[src/rtl/npc_ctrl_fsm_if.sv]
// Stage handshake bundle between the NPC control sequencer (master) and the datapath stages (slave).
interface npc_ctrl_fsm_if;
   logic ifu_req;
   logic ifu_valid;
   logic idu_en;
   logic dec_load;
   logic dec_store;
   logic dec_wb;
   logic dec_ebreak;
   logic dec_illegal;
   logic exu_en;
   logic lsu_req;
   logic lsu_wr;
   logic lsu_done;
   logic rf_wen;
   logic pc_wen;

   modport master (
      output ifu_req, idu_en, exu_en, lsu_req, lsu_wr, rf_wen, pc_wen,
      input  ifu_valid, dec_load, dec_store, dec_wb, dec_ebreak, dec_illegal, lsu_done
   );

   modport slave (
      input  ifu_req, idu_en, exu_en, lsu_req, lsu_wr, rf_wen, pc_wen,
      output ifu_valid, dec_load, dec_store, dec_wb, dec_ebreak, dec_illegal, lsu_done
   );
endinterface

[src/rtl/npc_ctrl_fsm.sv]
// Multi-cycle NPC control sequencer: IDLE/FETCH/DECODE/EXEC/MEM/WB/HALT with fetch/memory timeouts.
// Define NPC_CTRL_PERF_EN to build the cyc_cnt/inst_cnt performance counters (otherwise tied to 0).
module npc_ctrl_fsm #(
   parameter int WIDTH   = 32,
   parameter int TIMEOUT = 255
) (
   input  logic                clk,
   input  logic                rst,
   input  logic                start,
   npc_ctrl_fsm_if.master      bus,
   output logic                halt,
   output logic                err,
   output logic [2:0]          state,
   output logic [63:0]         cyc_cnt,
   output logic [63:0]         inst_cnt
);

   if (WIDTH < 1 || TIMEOUT < 1 || TIMEOUT > 65535) begin : g_bad_param
      $error("npc_ctrl_fsm: WIDTH must be >= 1 and TIMEOUT within 1..65535");
   end

   localparam logic [15:0] TMO = 16'(TIMEOUT);

   typedef enum logic [2:0] {
      S_IDLE   = 3'd0,
      S_FETCH  = 3'd1,
      S_DECODE = 3'd2,
      S_EXEC   = 3'd3,
      S_MEM    = 3'd4,
      S_WB     = 3'd5,
      S_HALT   = 3'd6
   } state_t;

   state_t      state_q, state_d;
   logic        err_q, err_d;
   logic [15:0] wait_q, wait_d;
   logic        load_q, store_q, wb_q;

   always_ff @(posedge clk) begin
      if (rst) begin
         state_q <= S_IDLE;
         err_q   <= 1'b0;
         wait_q  <= '0;
      end else begin
         state_q <= state_d;
         err_q   <= err_d;
         wait_q  <= wait_d;
      end
   end

   // Decode flags are captured once per instruction and steer EXEC/MEM/WB.
   always_ff @(posedge clk) begin
      if (rst) begin
         load_q  <= 1'b0;
         store_q <= 1'b0;
         wb_q    <= 1'b0;
      end else if (state_q == S_DECODE) begin
         load_q  <= bus.dec_load;
         store_q <= bus.dec_store;
         wb_q    <= bus.dec_wb;
      end
   end

   always_comb begin
      state_d    = state_q;
      err_d      = err_q;
      wait_d     = '0;
      bus.ifu_req = 1'b0;
      bus.idu_en  = 1'b0;
      bus.exu_en  = 1'b0;
      bus.lsu_req = 1'b0;
      bus.lsu_wr  = 1'b0;
      bus.rf_wen  = 1'b0;
      bus.pc_wen  = 1'b0;
      halt        = 1'b0;
      case (state_q)
         S_IDLE: begin
            if (start) state_d = S_FETCH;
         end
         S_FETCH: begin
            bus.ifu_req = 1'b1;
            // A handshake on the last allowed cycle beats the timeout.
            if (bus.ifu_valid) begin
               state_d = S_DECODE;
            end else if (wait_q == TMO) begin
               state_d = S_HALT;
               err_d   = 1'b1;
            end else begin
               wait_d = wait_q + 16'd1;
            end
         end
         S_DECODE: begin
            bus.idu_en = 1'b1;
            if (bus.dec_illegal || (bus.dec_load && bus.dec_store)) begin
               state_d = S_HALT;
               err_d   = 1'b1;
            end else if (bus.dec_ebreak) begin
               state_d = S_HALT;
            end else begin
               state_d = S_EXEC;
            end
         end
         S_EXEC: begin
            bus.exu_en = 1'b1;
            state_d    = (load_q || store_q) ? S_MEM : S_WB;
         end
         S_MEM: begin
            bus.lsu_req = 1'b1;
            bus.lsu_wr  = store_q;
            if (bus.lsu_done) begin
               state_d = S_WB;
            end else if (wait_q == TMO) begin
               state_d = S_HALT;
               err_d   = 1'b1;
            end else begin
               wait_d = wait_q + 16'd1;
            end
         end
         S_WB: begin
            bus.pc_wen = 1'b1;
            bus.rf_wen = wb_q && !store_q;
            state_d    = S_FETCH;
         end
         S_HALT: begin
            halt = 1'b1;
         end
         default: begin
            state_d = S_HALT;
            err_d   = 1'b1;
         end
      endcase
   end

   assign err   = err_q;
   assign state = state_q;

`ifdef NPC_CTRL_PERF_EN
   logic [63:0] cyc_q, inst_q;

   always_ff @(posedge clk) begin
      if (rst) begin
         cyc_q  <= '0;
         inst_q <= '0;
      end else begin
         if (state_q != S_IDLE && state_q != S_HALT) cyc_q <= cyc_q + 64'd1;
         if (state_q == S_WB) inst_q <= inst_q + 64'd1;
      end
   end

   assign cyc_cnt  = cyc_q;
   assign inst_cnt = inst_q;
`else
   assign cyc_cnt  = '0;
   assign inst_cnt = '0;
`endif

endmodule

[src/flat_wrapper.sv]
// flat-port wrapper written by rule: the top's interface ports become plain ports
module npc_ctrl_fsm_flat 
#(
   parameter int WIDTH   = 32,
   parameter int TIMEOUT = 255
)
  (clk, rst, start, halt, err, state, cyc_cnt, inst_cnt, bus_ifu_req, bus_idu_en, bus_exu_en, bus_lsu_req, bus_lsu_wr, bus_rf_wen, bus_pc_wen, bus_ifu_valid, bus_dec_load, bus_dec_store, bus_dec_wb, bus_dec_ebreak, bus_dec_illegal, bus_lsu_done);
  npc_ctrl_fsm_if bus_i ();
  input  logic clk;
  input  logic rst;
  input  logic start;
  output logic halt;
  output logic err;
  output logic [2:0] state;
  output logic [63:0] cyc_cnt;
  output logic [63:0] inst_cnt;
  output wire logic [$bits(bus_i.ifu_req)-1:0] bus_ifu_req;
  output wire logic [$bits(bus_i.idu_en)-1:0] bus_idu_en;
  output wire logic [$bits(bus_i.exu_en)-1:0] bus_exu_en;
  output wire logic [$bits(bus_i.lsu_req)-1:0] bus_lsu_req;
  output wire logic [$bits(bus_i.lsu_wr)-1:0] bus_lsu_wr;
  output wire logic [$bits(bus_i.rf_wen)-1:0] bus_rf_wen;
  output wire logic [$bits(bus_i.pc_wen)-1:0] bus_pc_wen;
  input wire logic [$bits(bus_i.ifu_valid)-1:0] bus_ifu_valid;
  input wire logic [$bits(bus_i.dec_load)-1:0] bus_dec_load;
  input wire logic [$bits(bus_i.dec_store)-1:0] bus_dec_store;
  input wire logic [$bits(bus_i.dec_wb)-1:0] bus_dec_wb;
  input wire logic [$bits(bus_i.dec_ebreak)-1:0] bus_dec_ebreak;
  input wire logic [$bits(bus_i.dec_illegal)-1:0] bus_dec_illegal;
  input wire logic [$bits(bus_i.lsu_done)-1:0] bus_lsu_done;
  assign bus_ifu_req = bus_i.ifu_req;
  assign bus_idu_en = bus_i.idu_en;
  assign bus_exu_en = bus_i.exu_en;
  assign bus_lsu_req = bus_i.lsu_req;
  assign bus_lsu_wr = bus_i.lsu_wr;
  assign bus_rf_wen = bus_i.rf_wen;
  assign bus_pc_wen = bus_i.pc_wen;
  assign bus_i.ifu_valid = bus_ifu_valid;
  assign bus_i.dec_load = bus_dec_load;
  assign bus_i.dec_store = bus_dec_store;
  assign bus_i.dec_wb = bus_dec_wb;
  assign bus_i.dec_ebreak = bus_dec_ebreak;
  assign bus_i.dec_illegal = bus_dec_illegal;
  assign bus_i.lsu_done = bus_lsu_done;
  npc_ctrl_fsm #(.WIDTH(WIDTH), .TIMEOUT(TIMEOUT)) u_core (.clk(clk), .rst(rst), .start(start), .bus(bus_i), .halt(halt), .err(err), .state(state), .cyc_cnt(cyc_cnt), .inst_cnt(inst_cnt));
endmodule
[config.mk]
export PLATFORM = ihp-sg13g2
export DESIGN_NAME = npc_ctrl_fsm_flat
export DESIGN_NICKNAME = d
export VERILOG_FILES = /design/src/rtl/npc_ctrl_fsm_if.sv /design/src/rtl/npc_ctrl_fsm.sv /design/src/flat_wrapper.sv
export SDC_FILE = /design/constraint.sdc
export NUM_CORES = 1
export LEC_CHECK = 0
export BUFFER_PORTS_ARGS = -buffer_cell sg13g2_buf_2
export CORE_MARGIN = 22
export CORE_UTILIZATION = 40
export CTS_BUF_LIST = sg13g2_buf_4
export CTS_CLUSTER_SIZE = 5
export DETAILED_ROUTE_END_ITERATION = 8
export PLACE_DENSITY = 0.77
export SYNTH_ARGS = -nofsm -noshare
export SYNTH_HDL_FRONTEND = slang
export SYNTH_SLANG_ARGS = --single-unit
[constraint.sdc]
create_clock -name clk -period 0.9 [get_ports clk]
set_input_delay 0 -clock clk [delete_from_list [all_inputs] [get_ports clk]]
set_output_delay 0 -clock clk [all_outputs]
set_load 0.005 [all_outputs]
[ihp-sg13g2_excerpts/config.mk]
# From ihp-sg13g2/config.mk (excerpt)
# A value set with ?= is a default, which the design's own settings replace.
export DONT_USE_CELLS += \
sg13g2_lgcp_1 \
sg13g2_sighold \
sg13g2_slgcp_1 \
sg13g2_dfrbp_2
export IO_PLACER_V ?= Metal2
export IO_PLACER_H ?= Metal3
export CORE_MARGIN ?= 17.5
export PLACE_DENSITY ?= 0.65
export MIN_ROUTING_LAYER    ?= Metal2
export MAX_ROUTING_LAYER    ?= Metal5
[ihp-sg13g2_excerpts/tech.lef]
# From ihp-sg13g2/lef/sg13g2_tech.lef (excerpt)
LAYER Metal1
  TYPE ROUTING ;
  DIRECTION HORIZONTAL ;
  PITCH 0.42 ;
  WIDTH 0.16 ;
END Metal1
LAYER Metal2
  TYPE ROUTING ;
  DIRECTION VERTICAL ;
  PITCH 0.48 ;
  WIDTH 0.20 ;
END Metal2
LAYER Metal3
  TYPE ROUTING ;
  DIRECTION HORIZONTAL ;
  PITCH 0.42 ;
  WIDTH 0.20 ;
END Metal3
LAYER Metal4
  TYPE ROUTING ;
  DIRECTION VERTICAL ;
  PITCH 0.48 ;
  WIDTH 0.20 ;
END Metal4
LAYER Metal5
  TYPE ROUTING ;
  DIRECTION HORIZONTAL ;
  PITCH 0.42 ;
  WIDTH 0.20 ;
END Metal5
# From ihp-sg13g2/lef/sg13g2_stdcell.lef (excerpt)
SITE CoreSite
  CLASS CORE ;
  SIZE 0.48 BY 3.78 ;
END CoreSite
[ihp-sg13g2_excerpts/setRC.tcl]
# From ihp-sg13g2/setRC.tcl (excerpt)
# Resistance in kohm and capacitance in pF, per um of wire. Final timing uses extracted values instead.
set_layer_rc -layer Metal2 -resistance 2.53519E-03 -capacitance 1.69121E-04
set_layer_rc -layer Metal3 -resistance 1.54329E-03 -capacitance 1.82832E-04
set_layer_rc -layer Metal4 -resistance 6.31424E-04 -capacitance 1.66454E-04
set_layer_rc -layer Metal5 -resistance 6.84051E-04 -capacitance 8.57431E-05
set_wire_rc -signal -resistance 2.07259E-03 -capacitance 1.73072E-04
set_wire_rc -clock -resistance 2.48603E-03 -capacitance 1.44812E-04
[ihp-sg13g2_excerpts/cells.lib]
/* Parts of the Liberty data used for synthesis and timing (excerpt, values as in the source).
   Cells: for some kinds of gate, the type with the most instances after synthesis (run 1). Some
   cells of the worst setup path after synthesis (run 1) are included. Some of that path's arcs have
   their delay table, in full. Of an arc's conditions, only those that set its delay on the path are
   kept. Further tables are examples, with their first few index points only. Other cells,
   attributes and tables are omitted. */
/* ihp-sg13g2/lib/sg13g2_stdcell_typ_1p20V_25C.lib */
library (sg13g2_stdcell_typ_1p20V_25C) {
  delay_model : table_lookup;
  capacitive_load_unit (1,pf);
  leakage_power_unit : "1pW";
  time_unit : "1ns";
  voltage_unit : "1V";
  nom_temperature : 25;
  nom_voltage : 1.2;
  operating_conditions (sg13g2_stdcell_typ_1p20V_25C) {
    process : 1;
    temperature : 25;
    voltage : 1.2;
  }
  lu_table_template (TIMING_DELAY_7x7ds1) {
    variable_1 : input_net_transition;
    variable_2 : total_output_net_capacitance;
  }
  power_lut_template (passive_POWER_7x1ds1) {
    variable_1 : input_transition_time;
  }
  cell (sg13g2_a21o_1) {
    area : 12.7008;
    pin (X) {
      direction : "output";
      function : "((A1*A2)+B1)";
      timing () {
        related_pin : "A2";
        timing_sense : positive_unate;
        timing_type : combinational;
        when : "!B1";
        cell_rise (TIMING_DELAY_7x7ds1) {
          index_1 ("0.0186, 0.0966, 0.174, 0.3294, 0.6408, 1.263, 2.5074");
          index_2 ("0.001, 0.0234, 0.039, 0.0648, 0.108, 0.18, 0.3");
          values ( \
            "0.0846909, 0.155278, 0.199183, 0.271057, 0.390935, 0.59023, 0.922085", \
            "0.117911, 0.188922, 0.232824, 0.304773, 0.424575, 0.62442, 0.95584", \
            "0.142171, 0.214277, 0.258252, 0.330322, 0.450171, 0.649512, 0.981379", \
            "0.17877, 0.252846, 0.296815, 0.3688, 0.488619, 0.687889, 1.01985", \
            "0.232075, 0.311295, 0.355585, 0.427341, 0.546953, 0.74658, 1.07855", \
            "0.304253, 0.394796, 0.439326, 0.510855, 0.629981, 0.829792, 1.16153", \
            "0.400099, 0.509819, 0.556676, 0.629451, 0.749362, 0.949057, 1.28164" \
          );
        }
      }
    }
    pin (A1) {
      direction : "input";
      capacitance : 0.00271758;
      rise_capacitance : 0.00270998;
      fall_capacitance : 0.00272519;
    }
    pin (A2) {
      direction : "input";
      capacitance : 0.00280734;
      rise_capacitance : 0.00285139;
      fall_capacitance : 0.00276328;
    }
    pin (B1) {
      direction : "input";
      capacitance : 0.00263163;
      rise_capacitance : 0.00269596;
      fall_capacitance : 0.00256731;
    }
  }
  cell (sg13g2_buf_1) {
    area : 7.2576;
    cell_leakage_power : 110.317;
    pin (X) {
      direction : "output";
      function : "A";
    }
    pin (A) {
      direction : "input";
      capacitance : 0.00226339;
      rise_capacitance : 0.00229273;
      fall_capacitance : 0.00223405;
    }
  }
  cell (sg13g2_dfrbpq_1) {
    area : 48.9888;
    cell_leakage_power : 510.516;
    pin (Q) {
      direction : "output";
      function : "IQ";
    }
    pin (CLK) {
      direction : "input";
      capacitance : 0.00276968;
      rise_capacitance : 0.00296935;
      fall_capacitance : 0.00253673;
      internal_power () {
        rise_power (passive_POWER_7x1ds1) {
          index_1 ("0.0186, 0.0966, 0.174");
          values ( \
            "0.0110468, 0.0106605, 0.0106869" \
          );
        }
      }
    }
    pin (D) {
      direction : "input";
      capacitance : 0.00141962;
      rise_capacitance : 0.00140953;
      fall_capacitance : 0.00142972;
    }
    pin (RESET_B) {
      direction : "input";
      capacitance : 0.00508666;
      rise_capacitance : 0.00509659;
      fall_capacitance : 0.00507838;
    }
    ff (IQ,IQN) {
      clear : "RESET_B'";
      clocked_on : "CLK";
      next_state : "D";
    }
  }
  cell (sg13g2_nand4_1) {
    area : 10.8864;
    pin (Y) {
      direction : "output";
      function : "!(A*B*C*D)";
      timing () {
        related_pin : "B";
        timing_sense : negative_unate;
        timing_type : combinational;
        cell_fall (TIMING_DELAY_7x7ds1) {
          index_1 ("0.0186, 0.0966, 0.174, 0.3294, 0.6408, 1.263, 2.5074");
          index_2 ("0.001, 0.0234, 0.039, 0.0648, 0.108, 0.18, 0.3");
          values ( \
            "0.0712232, 0.249198, 0.371532, 0.573904, 0.912287, 1.4768, 2.41725", \
            "0.0971045, 0.281225, 0.404159, 0.607289, 0.945852, 1.51009, 2.45048", \
            "0.115536, 0.311595, 0.435433, 0.638403, 0.97753, 1.54208, 2.48256", \
            "0.142168, 0.366828, 0.495835, 0.701153, 1.0408, 1.60588, 2.54714", \
            "0.179651, 0.458491, 0.602686, 0.821321, 1.16821, 1.73442, 2.67545", \
            "0.235331, 0.597597, 0.774187, 1.02576, 1.4034, 1.98936, 2.93715", \
            "0.322433, 0.80121, 1.02814, 1.34115, 1.78887, 2.44142, 3.4374" \
          );
        }
      }
    }
    pin (A) {
      direction : "input";
      capacitance : 0.00287103;
      rise_capacitance : 0.00290247;
      fall_capacitance : 0.00283958;
    }
    pin (B) {
      direction : "input";
      capacitance : 0.00301034;
      rise_capacitance : 0.00310698;
      fall_capacitance : 0.00291369;
    }
    pin (C) {
      direction : "input";
      capacitance : 0.00302907;
      rise_capacitance : 0.00313842;
      fall_capacitance : 0.00291972;
    }
    pin (D) {
      direction : "input";
      capacitance : 0.00299934;
      rise_capacitance : 0.00312127;
      fall_capacitance : 0.00287742;
    }
  }
  cell (sg13g2_nor2_1) {
    area : 7.2576;
    cell_leakage_power : 82.9235;
    pin (Y) {
      direction : "output";
      function : "!(A+B)";
    }
    pin (A) {
      direction : "input";
      capacitance : 0.00304068;
      rise_capacitance : 0.00301218;
      fall_capacitance : 0.00306918;
    }
    pin (B) {
      direction : "input";
      capacitance : 0.00291906;
      rise_capacitance : 0.00299277;
      fall_capacitance : 0.00284534;
    }
  }
  cell (sg13g2_xor2_1) {
    area : 14.5152;
    cell_leakage_power : 184.817;
    pin (X) {
      direction : "output";
      function : "(A^B)";
    }
    pin (A) {
      direction : "input";
      capacitance : 0.00574527;
      rise_capacitance : 0.00581365;
      fall_capacitance : 0.00567688;
    }
    pin (B) {
      direction : "input";
      capacitance : 0.00513561;
      rise_capacitance : 0.00521677;
      fall_capacitance : 0.00505445;
    }
  }
}
# The excerpt's cells in the synthesized netlist (run 1)
synth_cells_by_type:
  columns: ["cell_type", "n", "total_area_um2"]
  rows:
  - ["buf_1", 129, 936.2]
  - ["dfrbpq_1", 23, 1126.7]
  - ["nor2_1", 21, 152.4]
  - ["xor2_1", 8, 116.1]
  - ["nand4_1", 8, 87.1]
  - ["a21o_1", 3, 38.1]
  - ["types not in the excerpt (21)", 78, 818.3]
  - ["all cells", 270, 3275.0]

# Cell delays on the worst setup path before layout (run 1)
# OpenSTA, ideal clock, no wires.
synth_launch:
  kind: "flip-flop to flip-flop"
  launch_clk_at_ns: 0.0000
synth_arcs:
  columns: ["cell_type", "arc", "edge_in_out", "in_slew_ns", "fanout", "output_load_pF", "cell_delay_ns", "out_arrival_ns"]
  rows:
  - ["dfrbpq_1", "CLK->Q", "rise->rise", 0.0000, 5, 0.0170, 0.1937, 0.1937]
  - ["nand4_1", "B->Y", "rise->fall", 0.0784, 4, 0.0148, 0.2040, 0.3977]
  - ["nor4_2", "B->Y", "fall->rise", 0.1994, 3, 0.0111, 0.2143, 0.6121]
  - ["a21o_1", "A2->X", "rise->rise", 0.1690, 1, 0.0030, 0.1470, 0.7591]
  - ["a21oi_1", "A1->Y", "rise->fall", 0.0310, 1, 0.0014, 0.0460, 0.8050]
synth_capture:
  t_arrival_ns: 0.8050
  required_time_ns: 0.7779
  setup_slack_ns: -0.0271

==> impl_results.md, run 1 <==
- Status: complete, but fails checks
- Failing checks: negative setup slack
- I/O pins: 150
- Metal4 wire length: ~250 µm
- Unrepaired setup endpoints after global routing: yes
- Highest Signal Layer: Metal4
- Worst-path clk slew: roughly 0.050 ns
- Max Slew Vio Count: 0
- Placed inst area: about 3900 µm²
- Critical Path AT: between 1 and 1.5 ns
- DR WL/cell: 23.6 µm
- Combinational power share: about an eighth
- Area growth, synth to finish: 28.5%
- Clock power frac: approximately 20%
- Share of cells above drive strength 1: 23.5%
- Critical path class: flip-flop to flip-flop
- DRC viols: 0
- Actual slew at the worst max-slew pin: 0.196 ns
- Worst Skew: slightly below 0.004 ns
- Endpoints failing setup: 10
- Place WS: -0.0926 ns
- Worst VDD drop: approximately 4.0 mV
- Synth Flop Type: dfrbpq_1
- Mean number of vias per cell: about 4.1
- Yosys warns: 1
- Final WL: 8.42 mm
- Number of max-cap violations: 0
- First-pass GRT wire length: 11.2 mm
- Grt total ovfl: 0
- RD Place Congestion: around 0.62
- Syn Inst Count: 270
- Flops & latches, synth: 23
- Hold path startpoint: bus_ifu_valid
- Startpoint types: flip-flop
- Tap Count: 0
- ANT cells: 0
- CP max stage cell: nor4_2
- Net Sw Power: between 400 and 500 µW
- Starting DRC count in detailed routing: a little over 60
- Chip width: roughly 130 µm
- Final ANT Viol Nets: 0
- Synth Area per Inst: 12.1 µm²
- Clk buf depth: 2
- Leakage: between 200 and 250 nW
- Worst Setup End Kind: flip-flop
- Placed wire-length estimate: 7.20 mm
- Post-synth cell types: 27
- RR Endpoint: u_core.wait_q[14]
- Nets@finish: approximately 370
- Clk Latency, worst-skew pair: between 0.15 and 0.2 ns
- Die height: approximately 130 µm
- R2r startpoint: u_core.wait_q[9]
- CP Cell Sequence: buf_2 > nand4_1 > nor4_2 > a21o_1 > a21oi_1
- Pin count of the biggest net entering global routing: 9
- Achievable frequency: 1050 MHz
- IO Port Bufs: 21
- H-tree depth: 2
- GRT Overall Usage: 5.89%
- Root Driver: buf_4
- Clock sink count: 23
- Metal3 wire len: slightly above 4 mm
- Most frequent cells in the layout: tielo, buf_2, tiehi, buf_1, nor2_2
- DP Cell Count: around 350
- Max FO, Critical Path: 5
- Pint: 1.70 mW
- Sequential area share after synthesis: between 30% and 40%
- Vias post-DR: around 1,500
- Commonest non-fill, non-tap cell in the layout: tielo
- CTS tree: built
- Minimum clock period: roughly 0.95 ns
- Flop pwr share: roughly two thirds
- Crit path largest cell delay: ~0.20 ns
- Max-fanout violation count: 0
- Hold Path Depth: 3
- Cell area after layout: roughly 4200 µm²
- Worst Hold Class: primary input to flip-flop
- Post-Synthesis Cell Area: 3270 µm²
- Fin crit share: 106%
- Worst setup margin: -0.0545 ns
- Drt first pass iters: 4
- Pwr per Cell Area: around 500 nW/µm²
- Wl on Metal2: ~4 mm
- Worst-case reg-to-reg path depth: 5
- Relative slew slack: 92.2%
- Vias in the first global route: about 1,500
- Cell row count: 23
- Non-Filler Instances: 357
- Die ar.: between 15,000 and 20,000 µm²
- Fin. Hold Viols: 0
- Hold EP: u_core.state[1]
- TritonCTS buffer count: 5
- Sw Ratio: 19.2%
- Req. time, crit path: about 1 ns
- Reg2reg setup slack: -0.05 ns
- Initial core utilization: between 40% and 50%
- Antenna violations before repair: 0
- Core area: 7850 µm²
through the flow:
stage	power (mW)	TNS (ns)	util [%]	hold WS [ns]
after floorplan	1.66	-0.00975	-	0.0558
final	2.10	-0.257	53.7	0.0607
after CTS	2.06	-0.235	51.7	0.0523
after detailed placement	1.62	-0.600	49.6	0.170
after global routing	2.20	-1.13	53.7	0.0621
after global placement	1.61	-0.292	49.6	0.171
per-layer routing:
layer | track usage [%] | vias up
Metal4 | 0 | 0
Metal1 | - | 792
Metal2 | 14.2 | 615
Metal3 | 9.90 | 45
Metal5 | 0 | -
critical path, delay by kind of cell (launching register included):
kind / cells / cell delay [ns]
buffers and inverters: 1 / 0.11
AOI/OAI and AO/OA: 2 / 0.20
DFF: 1 / 0.19
and+or+nand+nor: 2 / 0.34
what timing repair did:
action                                  in CTS  in global routing
gates resized for setup                     18                 31
hold buffers                                 1                  0
endpoints found under the setup margin      22                 25
pin swaps                                   12                 19
hold endpoints to repair                     2                  0
setup buffers                                1                  4
cloned                                       0                  0
sequential cells by signal (all words and copies together) (netlist names):
register	count
u_core.err	1
u_core.load_q	1
u_core.wait_q	16
u_core.wb_q	1
u_core.store_q	1
u_core.state	3
cell usage after synthesis, types with 2 or more instances:
library cell | number | area, µm²
buf_1 | 129 | 936
dfrbpq_1 | 23 | 1130
nor2_1 | 21 | 152
and2_1 | 8 | 72.6
nand4_1 | 8 | 87.1
xor2_1 | 8 | 116
nor3_1 | 7 | 63.5
inv_1 | 6 | 32.7
xnor2_1 | 6 | 87.1
nand2_1 | 5 | 36.3
nand3_1 | 5 | 45.4
nor2b_1 | 5 | 45.4
o21ai_1 | 5 | 45.4
a21oi_1 | 4 | 36.3
and4_1 | 4 | 58.1
mux2_1 | 4 | 72.6
nor4_1 | 4 | 43.5
a21o_1 | 3 | 38.1
a221oi_1 | 3 | 43.5
buf_2 | 3 | 27.2
buf_4 | 2 | 29.0
nand2b_1 | 2 | 18.1
worst max path at each step:
stage | slack, ns | from | cells after the start | end
2_1_floorplan | -0.01 | u_core.wait_q[5] | 4 | u_core.wait_q[14]
3_3_place_gp | -0.07 | u_core.wait_q[9] | 4 | u_core.state[1]
3_5_place_dp | -0.09 | u_core.wait_q[10] | 4 | u_core.state[1]
4_1_cts | -0.06 | u_core.wait_q[0] | 5 | u_core.wait_q[15]
5_1_grt | -0.1 | u_core.wait_q[2] | 5 | u_core.wait_q[15]
6_report | -0.05 | u_core.wait_q[9] | 5 | u_core.wait_q[14]
final cells by class:
cell class	instances	area (µm²)
Clock buffer	5	72.6
Clock inverter	1	5.44
Inverter	6	34.5
Tie cell	151	1100
Multi-Input combinational cell	105	1210
Timing Repair Buffer	66	640
Sequential cell	23	1150
Fill cell	445	3640
logic make-up (layout without fill, tap and decap cells):
family / after synthesis / in the layout / synth area share (%)
other: 2 / 151 / 0.443
muxes: 4 / 4 / 2.22
buffers and inverters: 140 / 78 / 31.3
and+or+nand+nor: 72 / 72 / 20.4
xor gates and xnor gates: 14 / 14 / 6.20
DFF: 23 / 23 / 34.4
AOI/OAI and AO/OA: 15 / 15 / 4.99
power groups by stage:
stage / clock (mW) / sequential (mW) / combinational (mW)
after floorplan: 0 / 1.42 / 0.237
after global placement: 0 / 1.42 / 0.189
after detailed placement: 0 / 1.42 / 0.190
after CTS: 0.451 / 1.41 / 0.196
after global routing: 0.486 / 1.41 / 0.298
final: 0.428 / 1.41 / 0.264
Power figures use the tool's default switching activity.
==> run 2, diff against run 1 <==
--- a/config.mk
+++ b/config.mk
@@ -11,6 +11,7 @@
 export CTS_BUF_LIST = sg13g2_buf_4
 export CTS_CLUSTER_SIZE = 5
 export DETAILED_ROUTE_END_ITERATION = 8
+export HOLD_SLACK_MARGIN = 0.12
 export PLACE_DENSITY = 0.77
 export SYNTH_ARGS = -nofsm -noshare
 export SYNTH_HDL_FRONTEND = slang
==> run 2 against run 1 <==
The flow still finishes with violations (negative setup slack). First-iteration DRC count up 90%. Clock skew increased by 0.0013 ns. Die area stayed put. Final area grew 2.7%. Clock-buffer cell count unchanged. Via count increased by 3.0%. Largest cell class unchanged.
==> impl_results.md, run 2 (same netlist as run 1, synthesis figures left out) <==
- Final setup TNS: -0.300 ns
- Crit path from: u_core.wait_q[9]
- Failing checks: negative setup slack
- Worst Hold Class: primary input to flip-flop
- Antenna violations before repair: 0
- CTS tree: built
- Initial core utilization: 41.7%
- Worst Setup End Kind: flip-flop
- Pin count of the biggest net entering global routing: 9
- TritonCTS buffer count: 5
- Clk buf depth: 2
- Pwr per Cell Area: 492 nW/µm²
- Critical Path AT: approximately 1.0 ns
- Nets@finish: 375
- Grt total ovfl: 0
- H-tree depth: 2
- Max reg flops: 16
- Max-fanout violation count: 0
- RR Endpoint: u_core.wait_q[14]
- RD Place Congestion: about 0.62
- Share of cells above drive strength 1: 23.1%
- I/O pins: 150
- Largest Register: u_core.wait_q
- Worst-path clk slew: 0.05 ns
- Tap Count: 0
- Final WL: 8.68 mm
- Most frequent cells in the layout: tielo, buf_2, tiehi, buf_1, nor2_2
- ANT cells: 0
- Starting DRC count in detailed routing: ~120
- Hold WS: roughly 0.18 ns
- Worst VDD drop: approximately 4.0 mV
- Vias post-DR: about 1,500
- Startpoint types: flip-flop
- Achievable frequency: around 1000 MHz
- Fin crit share: 106%
- Wl on Metal2: 4.35 mm
- GRT Overall Usage: roughly 6%
- Max FO, Critical Path: 5
- Clock sink count: 23
- Worst setup margin: -0.0579 ns
- End of the critical path: u_core.wait_q[14]
- Unrepaired setup endpoints after global routing: yes
- Metal4 wire length: 218 µm
- Req. time, crit path: 0.98 ns
- Cell row count: 23
- Minimum clock period: 0.958 ns
- Endpoints failing setup: 11
- Placed wire-length estimate: a little over 7 mm
- Area of the multi-input gates: between 1000 and 1500 µm²
- Relative slew slack: around 90%
- DR WL/cell: approximately 24 µm
- Die height: ~130 µm
- Worst Skew: between 0.005 and 0.006 ns
- Mean number of vias per cell: between 4 and 5
- Core area: 7850 µm²
- Max Slew Vio Count: 0
- Register area: between 1000 and 1500 µm²
- Fill cell count: roughly 430
- Vias in the first global route: 1,555
- Critical path class: flip-flop to flip-flop
- Die ar.: 18,100 µm²
- Drt first pass iters: 4
- Root Driver: buf_4
- Hold Path Depth: 5
- R2r startpoint: u_core.wait_q[9]
- Metal3 wire len: 4.11 mm
- DRC viols: 0
- Commonest non-fill, non-tap cell in the layout: tielo
- Leakage: 241 nW
- First-pass GRT wire length: around 11 mm
- Fin. Hold Viols: 0
- IO Port Bufs: 21
- Worst-case reg-to-reg path depth: 5
- Number of max-cap violations: 0
- Final ANT Viol Nets: 0
- Status: complete, but fails checks
- Fin util: between 50% and 60%
- Clk Latency, worst-skew pair: between 0.15 and 0.2 ns
- Area growth, synth to finish: 32.0%
- Chip width: 134 µm
- Actual slew at the worst max-slew pin: about 0.20 ns
- Reg2reg setup slack: -0.06 ns
run 2: layout make-up:
cell class / instances / area share, %
clock inverters: 1 / 0.126
clock buffers: 5 / 1.68
flip-flops and latches: 23 / 26.5
tie cells: 151 / 25.3
inverters: 6 / 0.797
multi-input cells: 105 / 28.1
repair buffers: 73 / 17.5
run 2: repair_timing:
action                     CTS  global route
setup endpoints to repair   22            25
hold endpoints to repair     7             0
setup buffers                1             4
pin swaps                   12            19
hold buffers                 8             0
resized for setup           18            31
cloned                       0             0
run 2: worst max-delay path, stage by stage, from the launching register on:
cell	delay [ns]
dfrbpq_1	0.19
buf_2	0.11
nand4_1	0.14
nor4_2	0.20
a21o_1	0.15
a21oi_1	0.05
run 2: worst min-delay path by stage:
stage                                 end            start
after global routing      u_core.state[0]  bus_dec_illegal
after detailed placement  u_core.state[2]              rst
after global placement    u_core.state[2]              rst
after CTS                 u_core.state[0]  bus_dec_illegal
after floorplan           u_core.state[1]              rst
final                     u_core.state[0]  bus_dec_illegal
run 2: metal layers:
metal | track usage [%] | part of all wire [%]
Metal5 | 0 | 0
Metal3 | 9.98 | 47
Metal4 | 0 | 2.5
Metal2 | 14.6 | 50
run 2: where the power goes:
group	switching (mW)	internal [mW]	total, mW
clock network	0.222	0.208	0.431
registers	0.00946	1.40	1.41
logic	0.179	0.106	0.285
total	0.411	1.72	2.13
run 2: stage by stage:
stage | setup slack, ns | total power, mW | instances | instance area, µm²
2_1_floorplan | -0.00975 | 1.66 | 419 | 4360
3_3_place_gp | -0.0660 | 1.61 | 346 | 3890
3_5_place_dp | -0.0926 | 1.62 | 346 | 3890
4_1_cts | -0.0615 | 2.08 | 361 | 4170
5_1_grt | -0.0997 | 2.22 | 364 | 4320
6_report | -0.0579 | 2.13 | 364 | 4320
